$ cat src/rtl/controller.sv
// Moore microsequencer for the single-bus multi-cycle CPU.
// Decodes the IR opcode and emits per-microstate datapath strobes.
module controller (
  input  logic       clk,
  input  logic       reset,
  input  logic [5:0] operationcode,
  output logic [4:0] state,
  output logic [4:0] next_state,
  output logic       wpc,
  output logic       wmar,
  output logic       wir,
  output logic       wt,
  output logic       wmdr,
  output logic       rpc,
  output logic       rt,
  output logic       rc1,
  output logic       rmar,
  output logic       rmdr,
  output logic       rm,
  output logic       wmem,
  output logic       in_mdr1,
  output logic       in_mdr2,
  output logic       out_mdr1,
  output logic       out_mdr2,
  output logic [1:0] inReg,
  output logic       wReg,
  output logic       rReg,
  output logic [2:0] aluOp,
  output logic       ldF
);

  typedef enum logic [4:0] {
    S_RST  = 5'b00000,
    S_F1   = 5'b00001,
    S_F2   = 5'b00010,
    S_F3   = 5'b00011,
    S_F4   = 5'b00100,
    S_DEC  = 5'b00101,
    S_ALU1 = 5'b00110,
    S_ALU2 = 5'b00111,
    S_WB   = 5'b01000,
    S_ALUC = 5'b01001,
    S_LD1  = 5'b01010,
    S_LD2  = 5'b01011,
    S_LD3  = 5'b01100,
    S_ST1  = 5'b01101,
    S_ST2  = 5'b01110,
    S_ST3  = 5'b01111,
    S_JMP  = 5'b10000,
    S_HALT = 5'b11111
  } state_t;

  localparam logic [2:0] ALU_INC  = 3'b100;
  localparam logic [2:0] ALU_PASS = 3'b101;

  localparam logic [1:0] SEL_RD = 2'b00;
  localparam logic [1:0] SEL_RS = 2'b01;
  localparam logic [1:0] SEL_RT = 2'b10;

  logic [4:0] cur;
  logic [4:0] nxt;

  logic op_halt;
  logic op_alu;
  logic op_ld;
  logic op_st;
  logic op_jmp;

  assign op_halt = &operationcode;
  assign op_alu  = ~operationcode[5];
  assign op_ld   = (operationcode[5:4] == 2'b10)
                 & ~operationcode[0];
  assign op_st   = (operationcode[5:4] == 2'b10)
                 & operationcode[0];
  assign op_jmp  = (operationcode[5:4] == 2'b11)
                 & ~op_halt;

  always_ff @(posedge clk) begin
    if (reset) cur <= S_RST;
    else       cur <= nxt;
  end

  always_comb begin
    nxt = S_RST;
    case (cur)
      S_RST:  nxt = S_F1;
      S_F1:   nxt = S_F2;
      S_F2:   nxt = S_F3;
      S_F3:   nxt = S_F4;
      S_F4:   nxt = S_DEC;
      S_DEC: begin
        unique case (1'b1)
          op_halt: nxt = S_HALT;
          op_alu:  nxt = S_ALU1;
          op_ld:   nxt = S_LD1;
          op_st:   nxt = S_ST1;
          op_jmp:  nxt = S_JMP;
          default: nxt = S_RST;
        endcase
      end
      S_ALU1: begin
        if (operationcode[5:4] == 2'b00)
          nxt = S_ALU2;
        else
          nxt = S_ALUC;
      end
      S_ALU2: nxt = S_WB;
      S_WB:   nxt = S_F1;
      S_ALUC: nxt = S_WB;
      S_LD1:  nxt = S_LD2;
      S_LD2:  nxt = S_LD3;
      S_LD3:  nxt = S_F1;
      S_ST1:  nxt = S_ST2;
      S_ST2:  nxt = S_ST3;
      S_ST3:  nxt = S_F1;
      S_JMP:  nxt = S_F1;
      S_HALT: nxt = S_HALT;
      // Unused encodings recover through RST
      default: nxt = S_RST;
    endcase
  end

  always_comb begin
    wpc      = 1'b0;
    wmar     = 1'b0;
    wir      = 1'b0;
    wt       = 1'b0;
    wmdr     = 1'b0;
    rpc      = 1'b0;
    rt       = 1'b0;
    rc1      = 1'b0;
    rmar     = 1'b0;
    rmdr     = 1'b0;
    rm       = 1'b0;
    wmem     = 1'b0;
    in_mdr1  = 1'b0;
    in_mdr2  = 1'b0;
    out_mdr1 = 1'b0;
    out_mdr2 = 1'b0;
    inReg    = SEL_RD;
    wReg     = 1'b0;
    rReg     = 1'b0;
    aluOp    = ALU_PASS;
    ldF      = 1'b0;
    case (cur)
      S_F1: begin
        // PC to MAR while T captures PC+1
        rpc   = 1'b1;
        wmar  = 1'b1;
        rmar  = 1'b1;
        aluOp = ALU_INC;
        wt    = 1'b1;
      end
      S_F2: begin
        rmar    = 1'b1;
        rm      = 1'b1;
        in_mdr1 = 1'b1;
        wmdr    = 1'b1;
      end
      S_F3: begin
        rt  = 1'b1;
        wpc = 1'b1;
      end
      S_F4: begin
        rmdr     = 1'b1;
        out_mdr1 = 1'b1;
        wir      = 1'b1;
      end
      S_ALU1: begin
        rReg  = 1'b1;
        inReg = SEL_RS;
        wt    = 1'b1;
      end
      S_ALU2: begin
        rReg  = 1'b1;
        inReg = SEL_RT;
        aluOp = operationcode[2:0];
        wt    = 1'b1;
        ldF   = 1'b1;
      end
      S_WB: begin
        rt    = 1'b1;
        wReg  = 1'b1;
        inReg = SEL_RD;
      end
      S_ALUC: begin
        rc1   = 1'b1;
        aluOp = operationcode[2:0];
        wt    = 1'b1;
        ldF   = 1'b1;
      end
      S_LD1: begin
        rReg  = 1'b1;
        inReg = SEL_RS;
        wmar  = 1'b1;
      end
      S_LD2: begin
        rmar    = 1'b1;
        rm      = 1'b1;
        in_mdr1 = 1'b1;
        wmdr    = 1'b1;
      end
      S_LD3: begin
        rmdr     = 1'b1;
        out_mdr1 = 1'b1;
        wReg     = 1'b1;
        inReg    = SEL_RD;
      end
      S_ST1: begin
        rReg  = 1'b1;
        inReg = SEL_RS;
        wmar  = 1'b1;
      end
      S_ST2: begin
        rReg    = 1'b1;
        inReg   = SEL_RT;
        in_mdr2 = 1'b1;
        wmdr    = 1'b1;
      end
      S_ST3: begin
        rmar     = 1'b1;
        rmdr     = 1'b1;
        out_mdr2 = 1'b1;
        wmem     = 1'b1;
      end
      S_JMP: begin
        rReg  = 1'b1;
        inReg = SEL_RS;
        wpc   = 1'b1;
      end
      default: begin
      end
    endcase
  end

  assign state      = cur;
  assign next_state = nxt;

endmodule

$ cat config.mk
export PLATFORM = asap7
export DESIGN_NAME = controller
export DESIGN_NICKNAME = d
export VERILOG_FILES = /design/src/rtl/controller.sv
export SDC_FILE = /design/constraint.sdc
export NUM_CORES = 1
export LEC_CHECK = 0
export BUFFER_PORTS_ARGS = -buffer_cell BUFx2_ASAP7_75t_R
export CORE_MARGIN = 1.2
export CORE_UTILIZATION = 55
export CORNER = WC
export CTS_BUF_LIST = BUFx2_ASAP7_75t_R
export CTS_CLUSTER_SIZE = 40
export DETAILED_ROUTE_END_ITERATION = 8
export GPL_ROUTABILITY_DRIVEN = 0
export GPL_TIMING_DRIVEN = 1
export HOLD_SLACK_MARGIN = 3.0
export PLACE_DENSITY_LB_ADDON = 0.05
export SLEW_MARGIN = 20
export SYNTH_ARGS = -nofsm -noshare
export SYNTH_HDL_FRONTEND = slang
export SYNTH_SLANG_ARGS = --single-unit
export TNS_END_PERCENT = 10
$ cat constraint.sdc
# times in ps, capacitances in fF
create_clock -name clk -period 690 [get_ports clk]
set_input_delay 138 -clock clk [delete_from_list [all_inputs] [get_ports clk]]
set_output_delay 138 -clock clk [all_outputs]
set_load 2 [all_outputs]
## Word-level counts from Yosys, hierarchy flattened

Index checks and enable logic that the tools add are counted.

| cells by class | value |
|---|---|
| multiplexer cells | 22 |
| bitwise gates (word level) | 6 |
| equal/unequal tests | 19 |
| reductions and logical operators | 18 |

Operators by type and width:

| operator | number |
|---|---|
| case mux 5 bit (13 select lines) | 1 |
| equality test 5 x 4 -> 1 bit (second input constant) | 8 |
| case mux 5 bit (5 select lines) | 1 |
| equality test 5 x 3 -> 1 bit (second input constant) | 4 |
| 2-to-1 mux 1 bit | 17 |
| OR reduction 2 bit | 7 |
| OR reduction 4 bit | 3 |
| equality test 5 x 2 -> 1 bit (second input constant) | 2 |
| equality test 5 bit (second input constant) | 2 |
| OR reduction 3 bit | 3 |
| case mux 3 bit (2 select lines) | 1 |
| AND reduction 6 bit | 1 |
| OR reduction 6 bit | 1 |
| equality test 5 x 1 -> 1 bit (second input constant) | 1 |
| zero test 5 bit | 1 |
| OR reduction 5 bit | 1 |
| equality test 2 bit (second input constant) | 2 |
| 2-to-1 mux 4 bit | 1 |
| case mux 2 bit (2 select lines) | 1 |
| bitwise AND 1 bit | 3 |
| inverter 1 bit | 3 |
| zero test 2 bit | 1 |

| storage, ports and cells | value |
|---|---|
| register bits after elaboration | 5 |
| input port bits | 8 |
| word-level logic and storage cells | 66 |
| output and inout port bits | 34 |

## Logic depth before layout (Yosys ltp)

Gate-level depths: netlist of run 1.

| depth | value |
|---|---|
| depth after elaboration | 5 |
| gate-level depth with buffers | 6 |
| mapped depth without buffers | 5 |

## Worst setup path before layout of run 1

Ideal clock, no wire load.

| timing path | value |
|---|---|
| kind | reg-to-output |
| start | reg cur[2], in the netlist state[2] |
| end | out rReg |
| arrival time | 334.1 ps |
| buffers on the path | 1 |
| slack | 217.9 ps |
| data required time | 552.0 ps |
| stages on the path, launching flop included | 7 |
| path through | DFFHQNx1 INVx4 AND2x4 AO32x1 AO32x1 BUFx6f OR2x6 |

| between the ends | value |
|---|---|
| word-level cells in the longest chain between the ends | 3 |
| elaborated cells on any way between the ends | 8 |
| classes of those cells | 6 x eq/ne; 1 x mux; 1 x reduce/logical |

Ends and longest elaborated chain:

| what | line | source |
|---|---|---|
| from (decl) | 60 | `logic [4:0] cur;` |
| from (signal assigned) | 80 | `else cur <= nxt;` |
| equality test 5 x 3 -> 1 bit (tied with other cells) | 145 | `case (cur)` |
| OR reduction 6 bit (no source line) * | n/a |  |
| 2-to-1 mux 1 bit * | 145 |  |
| to (decl) | 27 | `output logic rReg,` |

Every way passes the cells marked *; elsewhere a longest branch is shown, timed or not.

## Worst setup path in the final report of run 1

| timing path | value |
|---|---|
| start | reg cur[4], in the netlist state[4] |
| end | out next_state[3] |

| between the ends | value |
|---|---|
| word-level cells in the longest chain between the ends | 3 |
| elaborated cells on any way between the ends | 21 |
| classes of those cells | 17 x eq/ne; 1 x mux; 3 x reduce/logical |

Ends and longest elaborated chain:

| what | line | source |
|---|---|---|
| equality test 5 bit (tied with other cells) | 85 | `case (cur)` |
| OR reduction 5 bit (no source line) / OR reduction 2 bit (equally long branches) | n/a |  |
| case mux 5 bit (13 select lines) * | 85 |  |
| to (decl) | 8 | `output logic [4:0] next_state,` |

Marks and branches as above.

==> reports/summary.txt, run 1 <==
DR WL M4: 40 um
Min-delay src: reset
Layout cell share with drive strength beyond 1: 57.5%
Post-layout minimum cycle time: 618 ps
Worst-skew pair later-pin latency: 54 ps
Peak VDD IR: 0.874 mV
Clock root buffer: BUFx2
Area Growth Syn to Fin: 22.7%
Gr ovfl total: 0
Leak pwr: 245 nW
Initial Utilization: 58.8%
Synth unique cells: 31
Worst slew pin tran: 232 ps
Most common cell after layout, fill and taps aside: BUFx2
Max reg flops: 5
Fin Setup TNS: 0 ps
Nets: 162
Antenna cell count: 0
CTS clock-pin slew for the worst setup and hold paths: 21 ps
HPWL Detailed: 247 um
DRT iter0 DRCs: 46
Peak Freq: 1620 MHz
Crit Path Max Fanout: 20
Mapped Avg Cell Area: 0.107 um2
Die Height: 7.25 um
WHS: 98.4 ps
Final Hold Fails: 0
Global Route Usage Sum: 7.62%
Drt pass-1 iters: 2
M3 routed WL: 146 um
Data arrival, critical path: 480 ps
CP startpoint: state[4]
Final Cycle Share: 89.5%
Overall Power: 0.0000300 W
DP Area: 15.6 um2
Port bufs: 41
Row cnt: 17
Post-synthesis cell count: 121
Worst Path Required: 552 ps
RR Startpoint: state[4]
Startpoint type of the worst setup path: flip-flop
RSZ-0062 raised after global routing: false
Multi-input gate area: 9.36 um2
Drt drc: 0
Layout Skew: 3.73 ps
YS warnings: 1
Die W: 7.25 um
Status: completed
First-pass GRT wire length: 520 um
Routed vias/inst: 6.65
Post CTS Setup Buffer Count: 0
Fin util: 72.1%
Design Area, Final: 15.9 um2
Seq/Total Area, Yosys: 11.2%
Synthesis-stage register bit count: 5
Remaining antenna violation count: 0
CTS resizes: 0
Critical path class: flip-flop to primary output
Die area: 52.6 um2
Number of global-route vias before repair: 1178
WL/cell: 1.65 um
Core Area: 22.1 um2
Total wire length: 309 um
Max_cap viols: 0
Htree depth: 1
Synthesized area: 13.0 um2
Deepest clock path buffer count: 2
CTS Sinks: 5
Post-Synthesis Net Count: 129
Top_reg_cell synth: DFFHQNx1
Via Count: 1244
Wire length on M2: 102 um
Pwr/cell area: 1880 mW/mm2
Pin count of the biggest net entering global routing: 21
I/O Pins: 42
Max Slew Vio Count: 0
CP endpoint kind: primary output
CTS tree: built
Relative slew slack: 27.4%
Count of final setup violators: 0
Register area: 1.46 um2
Hold crit path type: input pin to flip-flop
Most frequent cells in the layout: 48 x BUFx2, 13 x AND2x2, 10 x AND3x1
Async S/R FF share, synth: 0%
Hold buffer count at cts: 0
Total CTS buffers: 3
# fillers: 141
routing by layer:
metal / GRT usage (%) / part of all wire (%)
M7: 0 / 0
M6: 0 / 0
M5: 3.50 / 6.5
M4: 2.44 / 13
M3: 15.0 / 47
M2: 16.2 / 33
where the power goes:
| part | leakage [nW] | switching (W) | internal (W) |
|---|---|---|---|
| Combinational | 228 | 0.00000684 | 0.00000703 |
| Sequential | 13.3 | 0.00000108 | 0.00000722 |
| Clock | 3.77 | 0.00000302 | 0.00000451 |
metrics by stage:
stage	cells	worst slack [ps]
detailed placement	183	137
floorplan	121	218
CTS	187	76.1
global placement	183	137
finish	187	72.1
global route	187	59.2
synth_stat cells, types with 4 or more instances:
| master | instances | area share, % |
|---|---|---|
| BUFx2 | 6 | 3.4 |
| NOR2x1 | 4 | 2.7 |
| OR3x1 | 9 | 6.1 |
| AND3x1 | 10 | 6.7 |
| BUFx3 | 6 | 4.0 |
| DFFHQNx1 | 5 | 11 |
| AO21x1 | 6 | 4.0 |
| INVx1 | 7 | 2.4 |
| BUFx6f | 4 | 4.5 |
| OA21x2 | 6 | 4.7 |
| AO32x1 | 6 | 5.4 |
| NAND2x1 | 5 | 3.4 |
| AOI21x1 | 5 | 4.5 |
| AND2x2 | 13 | 8.8 |
layout make-up:
| cell class | instances | share of cell area, % |
|---|---|---|
| clock buffers | 4 | 1.83 |
| well taps | 34 | 6.23 |
| multi-input cells | 89 | 58.8 |
| inverters | 11 | 3.76 |
| flip-flops and latches | 5 | 9.17 |
| repair buffers | 44 | 20.2 |
cells by family after synthesis:
| group | share of synthesized area, % |
|---|---|
| simple gates | 40.2 |
| compound gates | 25.9 |
| buf+inv | 16.5 |
| flops | 11.2 |
| xor+xnor | 6.19 |
worst max-delay path, cell delays in order, from the launching register on:
cell      delay (ps)
DFFHQNx1         160
OA211x2          109
AO21x1            36
AO32x1            48
OR2x2             38
BUFx2             33
path summary, 6_finish.rpt:
path                            slack (ps)  depth (start not counted)            end
worst max-delay path                    72                          5  next_state[3]
worst min-delay path                    98                          2       state[2]
worst max register to register         284                          4       state[1]
worst min register to register         171                          3       state[3]
Power figures use the tool's default switching activity.
==> run 2, diff against run 1 <==
--- a/config.mk
+++ b/config.mk
@@ -15,6 +15,7 @@
 export GPL_ROUTABILITY_DRIVEN = 0
 export GPL_TIMING_DRIVEN = 1
 export HOLD_SLACK_MARGIN = 3.0
+export MAX_ROUTING_LAYER = M5
 export PLACE_DENSITY_LB_ADDON = 0.05
 export SLEW_MARGIN = 20
 export SYNTH_ARGS = -nofsm -noshare
==> reports/summary.txt, run 2 (synthesized netlist as in run 1, its figures left out) <==
Die Height: 7.25 um
Nets: 162
Critical path class: flip-flop to primary output
R2r worst-path depth: 4
RSZ-0062 raised after global routing: false
Sw frac: 36.4%
Dpl ws: 136 ps
Min-delay src: reset
Drt drc: 0
Startpoint type of the worst setup path: flip-flop
Leak pwr: 245 nW
Crit Path Max Fanout: 20
Global Route Usage Sum: 9.40%
Peak VDD IR: 0.936 mV
Core Area: 22.1 um2
Max Slew Vio Count: 0
Worst-skew pair later-pin latency: 53 ps
I/O Pins: 42
Gate power share: 47.3%
DP Area: 15.6 um2
CTS resizes: 0
Post CTS Setup Buffer Count: 0
Post-layout minimum cycle time: 619 ps
HPWL Detailed: 246 um
Final Cycle Share: 89.7%
First-pass GRT wire length: 501 um
Fin Setup TNS: 0 ps
CP endpoint kind: primary output
Count of final setup violators: 0
Data arrival, critical path: 481 ps
Worst Path Required: 552 ps
Most common cell after layout, fill and taps aside: BUFx2
Die W: 7.25 um
Area Growth Syn to Fin: 22.7%
Initial Utilization: 58.8%
CTS Sinks: 5
Port bufs: 41
Most frequent cells in the layout: 48 x BUFx2, 13 x AND2x2, 10 x AND3x1
Row cnt: 17
Fin cells: 187
Antenna cell count: 0
Via Count: 1226
Number of global-route vias before repair: 1156
Hold EP: state[2]
Peak Freq: 1620 MHz
Routed vias/inst: 6.56
CTS clock-pin slew for the worst setup and hold paths: 21 ps
Relative slew slack: 26.5%
CTS tree: built
Clock root buffer: BUFx2
Die area: 52.6 um2
Layout cell share with drive strength beyond 1: 57.5%
Final Hold Fails: 0
Switching power total: 0.0000109 W
Hold crit path type: input pin to flip-flop
Worst Slack Setup Final: 71.4 ps
Total wire length: 309 um
Layout Skew: 3.73 ps
Clk network pwr share: 24.8%
DRT iter0 DRCs: 31
Hold Crit Depth: 2
Inst Count DP: 183
Int Pwr: 0.0000188 W
Deepest clock path buffer count: 2
Htree depth: 1
Remaining antenna violation count: 0
Hold buffer count at cts: 0
Worst slew pin tran: 235 ps
Status: completed
RR Startpoint: state[4]
Max_cap viols: 0
WL/cell: 1.65 um
RR Endpoint: state[1]
Worst R2R Setup Slack: 284 ps
Pin count of the biggest net entering global routing: 21
Drt pass-1 iters: 3
Sequential power share: 27.9%
# fillers: 135
Max reg flops: 5
Pwr/cell area: 1880 mW/mm2
Design Area, Final: 15.9 um2
Gr ovfl total: 0
Total CTS buffers: 3
## run 2: cell counts in the layout (fill, tap and decap cells not counted)
Identical to the previous run, type by type.
## run 2: power by group through the flow
stage | clock network, W | logic, W | registers [W]
floorplan | 0 | 0.0000115 | 0.00000779
global placement | 0 | 0.0000141 | 0.00000850
detailed placement | 0 | 0.0000142 | 0.00000850
finish | 0.00000742 | 0.0000141 | 0.00000832
global route | 0.00000767 | 0.0000148 | 0.00000839
CTS | 0.00000735 | 0.0000142 | 0.00000832
## run 2: worst max-delay path by stage
| stage | start | to | slack, ps |
|---|---|---|---|
| global placement | state[4] | next_state[3] | 137 |
| CTS | state[4] | next_state[3] | 76 |
| finish | state[4] | next_state[3] | 71 |
| floorplan | state[2] | rReg | 218 |
| detailed placement | state[4] | next_state[3] | 136 |
| global route | state[4] | next_state[3] | 59 |
## run 2: stage by stage
stage	utilization [%]	power, W	hold slack, ps
after CTS	72.1	0.0000299	99.5
final	72.1	0.0000299	99.3
after global placement	70.8	0.0000226	158
after global routing	72.1	0.0000309	98.8
after detailed placement	70.8	0.0000226	158
after floorplan	-	0.0000193	129
## run 2: per-layer routing
layer | up-vias | GRT usage (%) | routed length (um)
M1 | 482 | - | -
M2 | 633 | 16.3 | 113
M3 | 90 | 14.7 | 147
M4 | 21 | 1.46 | 31
M5 | 0 | 2.42 | 17
M6 | 0 | - | 0
M7 | - | - | 0
## run 2: critical path, stage by stage (launching register included)
cell and delay [ps]:
DFFHQNx1 161, OA211x2 110, AO21x1 36, AO32x1 49, OR2x2 38, BUFx2 33
## run 2: final cells by class
cell class | instances | area, um2 | area share (%)
multi-input combinational | 89 | 9.36 | 58.8
timing repair buffer | 44 | 3.21 | 20.2
sequential | 5 | 1.46 | 9.17
tap | 34 | 0.991 | 6.23
inverter | 11 | 0.598 | 3.76
clock buffer | 4 | 0.292 | 1.83
==> run 3, diff against run 2 <==
--- a/config.mk
+++ b/config.mk
@@ -6,6 +6,7 @@
 export NUM_CORES = 1
 export LEC_CHECK = 0
 export BUFFER_PORTS_ARGS = -buffer_cell BUFx2_ASAP7_75t_R
+export CAP_MARGIN = 20
 export CORE_MARGIN = 1.2
 export CORE_UTILIZATION = 55
 export CORNER = WC
==> constraint.sdc (replaced) <==
# times in ps, capacitances in fF
create_clock -name clk -period 770 [get_ports clk]
set_input_delay 154 -clock clk [delete_from_list [all_inputs] [get_ports clk]]
set_output_delay 154 -clock clk [all_outputs]
set_load 2 [all_outputs]
==> reports/summary.txt, run 3 (synthesized netlist as in run 1, its figures left out) <==
Dpl ws: 197 ps
DR WL M4: 35 um
Via Count: 1218
Fin Setup TNS: 0 ps
Switching power total: 0.00000948 W
Antenna cell count: 0
Worst-skew pair later-pin latency: 53 ps
Deepest clock path buffer count: 2
Relative slew slack: 24.2%
# fillers: 153
Row cnt: 17
Most frequent cells in the layout: 46 x BUFx2, 13 x AND2x2, 10 x AND3x1
Wire length on M2: 106 um
Worst Slack Setup Final: 135 ps
Final Hold Fails: 0
Sw frac: 35.9%
Startpoint type of the worst setup path: flip-flop
Worst slew pin tran: 243 ps
Crit Path Max Fanout: 17
Uppermost layer routed: M5
RSZ-0062 raised after global routing: false
Slowest-stage cell, CP: DFFHQNx1
Fin util: 71.4%
Leak pwr: 243 nW
Max_cap viols: 0
First-pass GRT wire length: 500 um
Worst Path Required: 616 ps
Status: completed
Hold crit path type: input pin to flip-flop
DP Area: 15.5 um2
DRT iter0 DRCs: 38
Gate power share: 45.4%
Drt drc: 0
CTS resizes: 0
RR Startpoint: state[1]
Int Pwr: 0.0000167 W
Crit-path cells: INVx4 -> AND2x2 -> AO22x1 -> AND3x1 -> OR3x1 -> BUFx2
Most common cell after layout, fill and taps aside: BUFx2
Multi-input gate area: 9.36 um2
Count of final setup violators: 0
Die Height: 7.25 um
Slowest stage delay, CP: 166 ps
R2r worst-path depth: 5
Post-layout minimum cycle time: 635 ps
Hold Crit Depth: 2
HPWL Detailed: 240 um
Total CTS buffers: 3
Critical path class: flip-flop to primary output
Remaining antenna violation count: 0
Register area: 1.46 um2
Layout Skew: 3.68 ps
WL/cell: 1.63 um
Sequential power share: 29.8%
Max reg flops: 5
Min-delay src: reset
Worst R2R Setup Slack: 362 ps
Pwr/cell area: 1680 mW/mm2
Gr ovfl total: 0
RR Endpoint: state[1]
Area Growth Syn to Fin: 21.6%
Hold buffer count at cts: 0
Htree depth: 1
Clk network pwr share: 24.8%
Layout cell share with drive strength beyond 1: 57.0%
CP endpoint kind: primary output
Data arrival, critical path: 481 ps
Global Route Usage Sum: 9.43%
Pin count of the biggest net entering global routing: 21
Die area: 52.6 um2
Port bufs: 41
Final Cycle Share: 82.4%
M3 routed WL: 140 um
Hold EP: state[2]
Core Area: 22.1 um2
Peak VDD IR: 0.660 mV
Nets: 160
Drt pass-1 iters: 2
Post CTS Setup Buffer Count: 0
Total wire length: 302 um
Die W: 7.25 um
CTS tree: built
CTS Sinks: 5
Clock root buffer: BUFx2
Initial Utilization: 58.8%
Design Area, Final: 15.8 um2
CTS clock-pin slew for the worst setup and hold paths: 20 ps
Routed vias/inst: 6.58
I/O Pins: 42
Max Slew Vio Count: 0
CP startpoint: state[1]
Peak Freq: 1580 MHz
Number of global-route vias before repair: 1163
-- run 3: cell types whose count changed in the layout (fill, tap and decap cells not counted), sizes merged --
cell / previous run / this run
BUF: 48 / 46
-- run 3: layout make-up --
cell class                 instances  share of cell area, %
timing repair buffer              42                   19.4
multi-input combinational         89                   59.4
sequential                         5                   9.25
tap                               34                   6.29
clock buffer                       4                   1.85
inverter                          11                   3.79
-- run 3: power by group through the flow --
| stage | Clock, W | Combinational (W) | Sequential [W] |
|---|---|---|---|
| after floorplan | 0 | 0.0000103 | 0.00000698 |
| after global placement | 0 | 0.0000120 | 0.00000801 |
| after detailed placement | 0 | 0.0000121 | 0.00000802 |
| after CTS | 0.00000663 | 0.0000121 | 0.00000785 |
| after global routing | 0.00000691 | 0.0000127 | 0.00000793 |
| final | 0.00000657 | 0.0000120 | 0.00000786 |
-- run 3: metal layers --
metal / global-route usage [%] / vias to the layer above
M1: - / 478
M6: - / 0
M3: 14.3 / 109
M4: 1.79 / 23
M2: 15.4 / 608
M5: 3.83 / 0
M7: - / -
-- run 3: worst max-delay path, delay by kind of cell, from the launching register on --
kind / cells / cell delay, ps
flip-flops: 1 / 166
AND/OR/NAND/NOR: 3 / 133
AO/OA/AOI/OAI: 1 / 44
buffers and inverters: 2 / 79
-- run 3: stage by stage --
| stage | hold slack (ps) | cells | total power [W] |
|---|---|---|---|
| 6_report | 117 | 185 | 0.0000264 |
| 5_1_grt | 116 | 185 | 0.0000275 |
| 3_5_place_dp | 173 | 181 | 0.0000201 |
| 3_3_place_gp | 173 | 181 | 0.0000200 |
| 2_1_floorplan | 145 | 121 | 0.0000173 |
| 4_1_cts | 117 | 185 | 0.0000266 |
-- run 3: worst max-delay path by stage --
stage / to / slack [ps] / depth (start not counted)
finish: next_state[1] / 135 / 6
global route: next_state[1] / 117 / 6
CTS: next_state[1] / 137 / 6
detailed placement: rReg / 197 / 6
global placement: rReg / 194 / 6
floorplan: rReg / 282 / 6
